--- src/rtl/imem_boot_pkg.sv ---
// Shared types and defaults for the instruction-memory boot sequencer.
package imem_boot_pkg;

  localparam int IMEM_DATA_W = 32;

  typedef enum logic [1:0] {
    IDLE  = 2'd0,
    COPY  = 2'd1,
    DRAIN = 2'd2,
    DONE  = 2'd3
  } boot_state_e;

endpackage

--- src/rtl/imem_boot_ctrl.sv ---
// Boot sequencer: copies loader ROM words 0..MAX_ADDRESS-1 into imem with the CPU stalled.
// Optional running checksum of written words when IMEM_BOOT_CHECKSUM_EN is defined.
//
// state | meaning
// IDLE  | after reset; waits for start (or auto start once)
// COPY  | presents rd_ptr to the ROM, one word per cycle
// DRAIN | final write of word MAX_ADDRESS-1 lands
// DONE  | CPU released, imem address port follows cpu_pc
module imem_boot_ctrl
  import imem_boot_pkg::*;
#(
  parameter int MAX_ADDRESS = 64,
  parameter int ADDR_W      = 32,
  parameter int DATA_W      = IMEM_DATA_W,
  parameter bit AUTO_START  = 1'b1
) (
  input  logic              clock,
  input  logic              reset,
  input  logic              start,
  output logic [ADDR_W-1:0] rom_addr,
  input  logic [DATA_W-1:0] rom_data,
  output logic              imem_we,
  output logic [ADDR_W-1:0] imem_addr,
  output logic [DATA_W-1:0] imem_wdata,
  input  logic [ADDR_W-1:0] cpu_pc,
  output logic              cpu_stall,
  output logic              loading,
  output logic              done
`ifdef IMEM_BOOT_CHECKSUM_EN
  ,
  output logic [DATA_W-1:0] checksum
`endif
);

  localparam int RPW = (MAX_ADDRESS > 1) ? $clog2(MAX_ADDRESS) : 1;
  localparam logic [RPW-1:0] LAST = RPW'(MAX_ADDRESS - 1);

  boot_state_e    state, state_nx;
  logic [RPW-1:0] rd_ptr;
  logic [RPW-1:0] wr_addr;
  logic           wr_valid;
  logic           auto_pend;
  logic           enter_copy;

  always_ff @(posedge clock or posedge reset) begin
    if (reset) begin
      state     <= IDLE;
      rd_ptr    <= '0;
      wr_addr   <= '0;
      wr_valid  <= 1'b0;
      auto_pend <= 1'b1;
    end else begin
      state    <= state_nx;
      // ROM data arrives one cycle after its address, so the write trails the read by one
      wr_valid <= (state == COPY);
      if (enter_copy) auto_pend <= 1'b0;
      if (state == COPY) begin
        wr_addr <= rd_ptr;
        rd_ptr  <= (rd_ptr == LAST) ? '0 : rd_ptr + RPW'(1);
      end else if (enter_copy) begin
        rd_ptr <= '0;
      end
    end
  end

  always_comb begin
    state_nx   = state;
    enter_copy = 1'b0;
    case (state)
      IDLE: begin
        if (start || (AUTO_START && auto_pend)) begin
          state_nx   = COPY;
          enter_copy = 1'b1;
        end
      end
      COPY:  if (rd_ptr == LAST) state_nx = DRAIN;
      DRAIN: state_nx = DONE;
      DONE: begin
        if (start) begin
          state_nx   = COPY;
          enter_copy = 1'b1;
        end
      end
      default: state_nx = IDLE;
    endcase
  end

  assign rom_addr   = (state == COPY) ? ADDR_W'(rd_ptr) : '0;
  assign imem_we    = wr_valid;
  assign imem_addr  = (state == DONE) ? cpu_pc : ADDR_W'(wr_addr);
  assign imem_wdata = rom_data;
  assign cpu_stall  = (state != DONE);
  assign loading    = (state == COPY) || (state == DRAIN);
  assign done       = (state == DONE);

`ifdef IMEM_BOOT_CHECKSUM_EN
  always_ff @(posedge clock or posedge reset) begin
    if (reset) begin
      checksum <= '0;
    end else if (enter_copy) begin
      checksum <= '0;
    end else if (wr_valid) begin
      checksum <= checksum + rom_data;
    end
  end
`endif

endmodule

--- config.mk ---
export PLATFORM = ihp-sg13g2
export DESIGN_NAME = imem_boot_ctrl
export DESIGN_NICKNAME = d
export VERILOG_FILES = /design/src/rtl/imem_boot_pkg.sv /design/src/rtl/imem_boot_ctrl.sv
export SDC_FILE = /design/constraint.sdc
export NUM_CORES = 1
export LEC_CHECK = 0
export ABC_AREA = 1
export BUFFER_PORTS_ARGS = -buffer_cell sg13g2_buf_1
export CAP_MARGIN = 20
export CORE_ASPECT_RATIO = 0.7
export CORE_UTILIZATION = 35
export CTS_CLUSTER_DIAMETER = 50
export DETAILED_ROUTE_END_ITERATION = 8
export GPL_TIMING_DRIVEN = 0
export HOLD_SLACK_MARGIN = 0.03
export PLACE_DENSITY = 0.88
export RECOVER_POWER = 25
export SLEW_MARGIN = 20
export SYNTH_ARGS = -nofsm -noshare
export SYNTH_HDL_FRONTEND = slang
export SYNTH_SLANG_ARGS = --single-unit
--- constraint.sdc ---
create_clock -name clock -period 1.08 [get_ports clock]
set_input_delay 0.108 -clock clock [delete_from_list [all_inputs] [get_ports clock]]
set_output_delay 0.108 -clock clock [all_outputs]
set_load 0.02 [all_outputs]
Word-level counts from Yosys, hierarchy flattened
Index checks and enable logic that the tools add are counted.
{"block": "totals", "ff_bits": 16, "out_inout_bits": 100, "in_bits": 67, "wordCells": 31}
{"block": "op_classes", "n_eq_ne": 8, "add_sub_neg": 1, "n_mux": 12, "reduce_logical": 5}
{"op": "$mux W32", "n": 1}
{"op": "$mux W6", "n": 4}
{"op": "$ne A2 B2 Y1 const B", "n": 4}
{"op": "$pmux W2 S4", "n": 1}
{"op": "$add A6 B1 Y6 const B", "n": 1}
{"op": "$eq A6 B6 Y1 const B", "n": 1}
{"op": "$mux W2", "n": 3}
{"op": "$eq A2 B2 Y1 const B", "n": 2}
{"op": "$reduce_and A3 Y1", "n": 1}
{"op": "$eq A2 B1 Y1 const B", "n": 1}
{"op": "$logic_not A2 Y1", "n": 1}
{"op": "$logic_or A1 B1 Y1", "n": 2}
{"op": "$mux W1", "n": 2}
{"op": "$pmux W1 S2", "n": 1}
{"op": "$reduce_bool A2 Y1", "n": 1}

Depth between registers and ports, before layout
Gate-level depths: netlist of run 1.
{"block": "logic_depth", "ltp_word": 5, "ltp_mapped": 8, "mapped_depth_nobuf": 7}

Least setup slack after synthesis of run 1
OpenSTA, ideal clock, no wires.
{"block": "synth_timing", "kind": "reg2reg", "from": "register state[0]", "to": "register state[0]", "stages_incl_launch_ff": 6, "arrival_time_ns": 0.784, "setup_time_ns": 0.119, "required_time_ns": 0.961, "setup_slack_ns": 0.177, "period_less_slack_ns": 0.903, "n_path_buf": 0, "path_cell_list": "dfrbpq_1 xor2_1 nand2b_1 nand3_1 nand2_1 nand2_1"}
{"block": "synth_via", "elab_chain_len": 3, "elab_cells_between_ends": 9, "classes_between": "eq/ne (6); mux (1); reduce/logical (2)"}
{"item": "start: declaration", "line_no": "imem_boot_ctrl.sv:38", "text": "boot_state_e state, state_nx;"}
{"item": "start signal: assignment", "line_no": "imem_boot_ctrl.sv:53", "text": "state <= state_nx;"}
{"item": "$eq A2 B1 Y1 (tied with other cells)", "line_no": "imem_boot_ctrl.sv:69", "text": "case (state)"}
{"item": "$ne A2 B2 Y1 (no line)"}
{"item": "$reduce_and A3 Y1 (no line)"}
Parallel ways exist; a longest one is shown, timed or not.
A chain may end at the register's enable or synchronous reset.

Final worst setup path of run 1
{"block": "layout_timing", "from": "register state[0]", "to": "output imem_addr[5]"}
{"block": "layout_via", "elab_chain_len": 2}
{"item": "$eq A2 B2 Y1", "line_no": "imem_boot_ctrl.sv:90", "text": "assign imem_addr = (state == DONE) ? cpu_pc : ADDR_W'(wr_addr);"}
{"item": "$mux W32", "line_no": "imem_boot_ctrl.sv:90"}
{"item": "end: declaration", "line_no": "imem_boot_ctrl.sv:23", "text": "output logic [ADDR_W-1:0] imem_addr,"}
No other way between the ends.

==> results.yml, run 1 <==
clock_network:
  insertion_delay_ps: 180
  numCtsBuffers: 5
  htreeDepth: 2
  cts_tree: "built"
  ctsRootBufferMaster: "buf_4"
  cts_buffer_depth: 2
  clk_pin_slew_ps: 40
  clock_sinks: 16
die:
  row_count: 16
  start_util: 0.382
  die_h_microns: 101
  io_pins: 167
  core_region_area_sq_um: 5630
  die-area_sq_um: 12900
  die_w_microns: 129
  tap_cells: 0
timing:
  finalMaxSlewViolations: 0
  max_freq_mhz: 983
  fin_crit_sh: 0.942
  finalSetupViolCount: 0
  rsz0062_at_grt: "yes"
  worst_slack_ps: 62.9
  finClkSkew_ps: 2.24
  final_hold_viol_count: 0
  period_minus_slack_ps: 1020
  worst_slew_pin_slew_ps: 239
  maxSlewHeadroom: 0.905
  drv_fanout: 0
global_routing:
  grt_usage: 0.0790
  gr-total-overflow: 0
  grt_max_degree: 9
  grt_pass1_wl_mm: 11.0
  grt_pass1_vias: 1470
  antenna_found_initial: 0
placement:
  dp.cells: 317
  placed_cell_area_sq_um: 3170
  preCtsSetupSlack_ps: -112
  dp_hpwl_mm: 7.01
  gp_congestion: 0.595
  portBuffers: 108
power_and_ir_drop:
  total_power_mw: 3.61
  power_density_nw_per_um2: 1040
  peakVddDrop_mv: 21.1
  p_leak_nw: 154
outcome:
  outcome: "finished clean"
setup_path:
  cp-start-kind: "flip-flop"
  crit_slowest_cell: "dfrbpq_2"
  critPathRequiredTime_ps: 970
  cp_top_family: "buffers and inverters"
  worstSetupPathType: "reg -> out"
  crit_path_end_kind: "primary output"
  path_buf_inv: 4
  path_depth: 7
  r2r-end: "rd_ptr[3]"
  r2r_cells: 6
  cp_cell_sequence: "nand2_2 > buf_8 > buf_2 > buf_8 > nor2_2 > a21oi_1 > buf_2"
  cp_max_fo: 8
  rrSetupSlack_ps: 130
  critPathMaxStageDelay_ps: 210
  r2r_start: "state[0]"
  arrival_ps: 910
yosys:
  synth_cell_type_count: 22
  yosysTopAreaCell: "dfrbpq_1"
  yosysWarnings: 1
  syn_inst: 177
  yosysMostFrequentCell: "buf_1"
  syn_avg_cell_area_sq_um: 12.2
  netlist_area_sq_um: 2150
  synth_top_area_share: 0.364
  ys_seq_area_frac: 0.364
  synth_seq_cells: 16
  ys.flop_type: "dfrbpq_1"
  yosys-top-cells-area: "dfrbpq_1 (36%), buf_1 (20%), nor2b_1 (11%)"
  netlist_top_cells_count: "buf_1 (60), nor2b_1 (27), dfrbpq_1 (16), inv_1 (13), nand2_1 (10)"
cells_and_area:
  final_nets: 396
  finalNonFillerCells: 327
  final_area_sq_um: 3480
  antenna_cells: 0
  fillers: 330
  utilization: 0.618
  drive_gt1_frac: 0.168
  syn2layout_area_growth_pct: 61.7
drt:
  wl_metal2_mm: 4.83
  wl_mm: 7.98
  ant_nets: 0
  vias_per_cell: 4.25
  drt_iter0_drc: 103
  first_pass_iters: 4
  vias: 1390
  wl_per_cell_microns: 24.4
  remaining_drc_errors: 0
  wl_metal4_microns: 105
  wl_metal3_mm: 3.05
run:
  max_cap_viol_count: 0
hold_path:
  holdPathStages: 4
  hold_path.startpoint: "start"
  min_to: "state[1]"
  hold_path_class: "in -> reg"
## worst max-delay path by stage
stage,from,to
2_1_floorplan,state[0],state[0]
3_3_place_gp,state[0],imem_addr[23]
3_5_place_dp,state[0],rom_addr[5]
4_1_cts,state[0],imem_addr[5]
5_1_grt,state[0],imem_addr[23]
6_report,state[0],imem_addr[5]
## power by group
part,internal [mW],total [mW],switching (mW)
Sequential,1.17,1.27,0.0961
Clock,0.169,0.305,0.135
Combinational,0.902,2.04,1.14
## metrics by stage
stage               setup TNS, ps  hold slack (ps)
floorplan                       0              263
global placement                0              280
detailed placement           -388              300
CTS                             0              197
global route                -24.4              224
finish                          0              188
## registers in the layout (all words and copies together), names as in the netlist
name / flops
imem_we: 1
state: 2
auto_pend: 1
wr_addr: 6
rd_ptr: 6
## layout by cell type (no fill, tap or decap)
cell type,n
buf_1,153
buf_8,6
buf_2,23
nor2b_2,7
buf_16,1
tielo,26
nor2_2,3
nor2_1,6
buf_4,6
dfrbpq_1,14
mux2_1,5
dfrbpq_2,2
xor2_1,1
a21oi_1,9
nor2b_1,21
nand3_1,4
nand2_2,5
a21o_1,5
inv_1,13
inv_4,2
o21ai_1,4
a22oi_1,1
nand2_1,9
nand2b_1,1
## layout make-up
class / instances / area (sq um) / share of cell area
buffer: 63 / 495 / 0.142
clock buffer: 5 / 72.6 / 0.0209
inverter: 15 / 92.5 / 0.0266
multi-input combinational: 81 / 818 / 0.235
sequential: 16 / 787 / 0.226
tie: 26 / 189 / 0.0542
timing repair buffer: 121 / 1030 / 0.295
## cell families (layout without fill, tap and decap cells)
group | count (synthesis) | after routing | share of synthesized area
buffers and inverters | 79 | 204 | 0.267
AND/OR/NAND/NOR | 56 | 56 | 0.227
AO/OA/AOI/OAI | 19 | 19 | 0.0894
flip-flops | 16 | 16 | 0.364
multiplexers | 5 | 5 | 0.0422
other | 1 | 26 | 0.00337
XOR/XNOR | 1 | 1 | 0.00675
## worst register-to-register path, stage by stage, from the launching register on
cell      delay [ps]
dfrbpq_2         210
buf_1             90
xor2_1           200
nor2_2           100
inv_4             40
nand2_2           80
o21ai_1           90
## routing by layer
layer	vias to the layer above	GRT usage	part of all wire
Metal3	21	0.112	0.38
Metal1	777	-	-
Metal4	0	0.00190	0.013
Metal2	592	0.216	0.61
Metal5	-	0	0
## repair_timing
item                                    4_1_cts  5_1_grt
endpoints found under the setup margin       35       27
hold buffers                                  0        0
resized for setup                            25       29
setup buffers                                 3        3
pin swaps                                     1        2
endpoints found under the hold margin         0        0
(Power assumes the default switching activity.)
==> run 2, diff against run 1 <==
- GPL_TIMING_DRIVEN: 0 -> not set
- clock period: 1.08 -> 1 ns (I/O delays scaled with it)
==> results.yml, run 2 (synthesized netlist as in run 1, its figures left out) <==
cells_and_area:
  finalNonFillerCells: 236
  mostFrequentLayoutCell: "buf_1"
  fillers: 338
  final_cell_mix: "buf_1 (52), tielo (26), buf_2 (23)"
  antenna_cells: 0
  biggestRegsByFlops: "rd_ptr (6), wr_addr (6), state (2)"
  drive_gt1_frac: 0.322
  final_nets: 305
  syn2layout_area_growth_pct: 41.5
setup_path:
  rrSetupSlack_ps: 30
  crit_top_cell: "buf_8"
  worstSetupPathType: "reg -> out"
  crit_slowest_cell: "dfrbpq_2"
  critPathRequiredTime_ps: 900
  crit_path_end_kind: "primary output"
  arrival_ps: 880
  critPathMaxStageDelay_ps: 210
  cp_max_fo: 8
  r2r-end: "state[0]"
  cp-start-kind: "flip-flop"
  r2r_cells: 8
  cp_top_family: "buffers and inverters"
  r2r_start: "state[1]"
  cp_cell_sequence: "nand2_2 > buf_8 > buf_16 > nor2_2 > a21oi_2 > buf_8"
  path_buf_inv: 3
hold_path:
  hold_path_class: "in -> async"
power_and_ir_drop:
  p_leak_nw: 184
  peakVddDrop_mv: 6.28
  power_density_nw_per_um2: 1330
  power_frac_clock: 0.079
  pwr-share-comb: 0.583
  seqPwrFrac: 0.339
  netSwitchingPower_mw: 1.46
  p_int_mw: 2.59
  total_power_mw: 4.05
  p_sw_frac: 0.360
die:
  die-area_sq_um: 12900
  die_h_microns: 101
  start_util: 0.382
  row_count: 16
  tap_cells: 0
  core_region_area_sq_um: 5630
  io_pins: 167
  die_w_microns: 129
clock_network:
  cts_tree: "built"
  numCtsBuffers: 5
  ctsRootBufferMaster: "buf_4"
  cts_buffer_depth: 2
  clk_pin_slew_ps: 40
  clock_sinks: 16
  insertion_delay_ps: 180
  htreeDepth: 2
timing:
  worst_slew_pin_slew_ps: 233
  max_freq_mhz: 1020
  finClkSkew_ps: 3.60
  maxSlewHeadroom: 0.907
  period_minus_slack_ps: 982
  rsz0062_at_grt: "yes"
  final_hold_viol_count: 0
  worst_slack_ps: 17.6
  finalMaxSlewViolations: 0
  drv_fanout: 0
  fin_crit_sh: 0.982
  finalSetupViolCount: 0
global_routing:
  grt_pass1_vias: 1187
  grt_pass1_wl_mm: 8.24
  gr-total-overflow: 0
  antenna_found_initial: 0
  grt_max_degree: 9
  grt_usage: 0.0594
drt:
  ant_nets: 0
  drt_iter0_drc: 69
  vias: 1137
  vias_per_cell: 4.82
  wl_per_cell_microns: 26.6
  first_pass_iters: 4
  remaining_drc_errors: 0
  wl_mm: 6.28
placement:
  portBuffers: 76
  dp.cells: 225
  gp_congestion: 0.594
  preCtsSetupSlack_ps: 36.1
  dp_hpwl_mm: 5.04
outcome:
  outcome: "finished clean"
run:
  max_cap_viol_count: 0
==> run 2: power groups by stage <==
| stage | Sequential (mW) | Clock [mW] | Combinational, mW |
|---|---|---|---|
| after global routing | 1.39 | 0.363 | 2.55 |
| final | 1.37 | 0.318 | 2.36 |
| after global placement | 1.37 | 0 | 1.62 |
| after floorplan | 1.35 | 0 | 1.26 |
| after detailed placement | 1.37 | 0 | 1.66 |
| after CTS | 1.37 | 0.331 | 1.73 |
==> run 2: worst max-delay path by stage <==
stage,slack (ps),start,end,cells after the start
6_report,20,state[1],imem_addr[5],6
3_5_place_dp,40,state[0],imem_addr[14],5
3_3_place_gp,70,state[0],imem_addr[20],5
5_1_grt,-70,state[0],imem_addr[5],6
2_1_floorplan,100,state[0],state[0],5
4_1_cts,4,state[1],imem_addr[30],5
==> run 2: routing by layer <==
layer | global-route usage | wire, microns | vias to the layer above
Metal5 | 0 | 0 | -
Metal4 | 0.000380 | 66 | 0
Metal3 | 0.103 | 2930 | 16
Metal2 | 0.139 | 3290 | 529
Metal1 | - | - | 592
==> run 2: per-stage QoR <==
step	utilization	hold slack (ps)	area, sq um	setup TNS, ps
2_1_floorplan	-	255	2330	0
3_3_place_gp	0.443	200	2490	0
3_5_place_dp	0.443	200	2490	0
4_1_cts	0.466	140	2620	0
5_1_grt	0.541	137	3040	-812
6_report	0.541	149	3040	0
==> run 2: repair_timing <==
item,CTS,global route
pin swaps,0,3
gates resized for setup,21,62
hold buffers,0,0
setup endpoints to repair,32,37
setup buffers,1,5
==> run 2: area by class of cell <==
type | instances | area [sq um] | share of cell area
clock buffer | 5 | 72.6 | 0.0238
inverter | 15 | 88.9 | 0.0292
sequential | 16 | 787 | 0.259
multi-input combinational | 81 | 862 | 0.283
tie | 26 | 189 | 0.0620
timing repair buffer | 93 | 1050 | 0.343
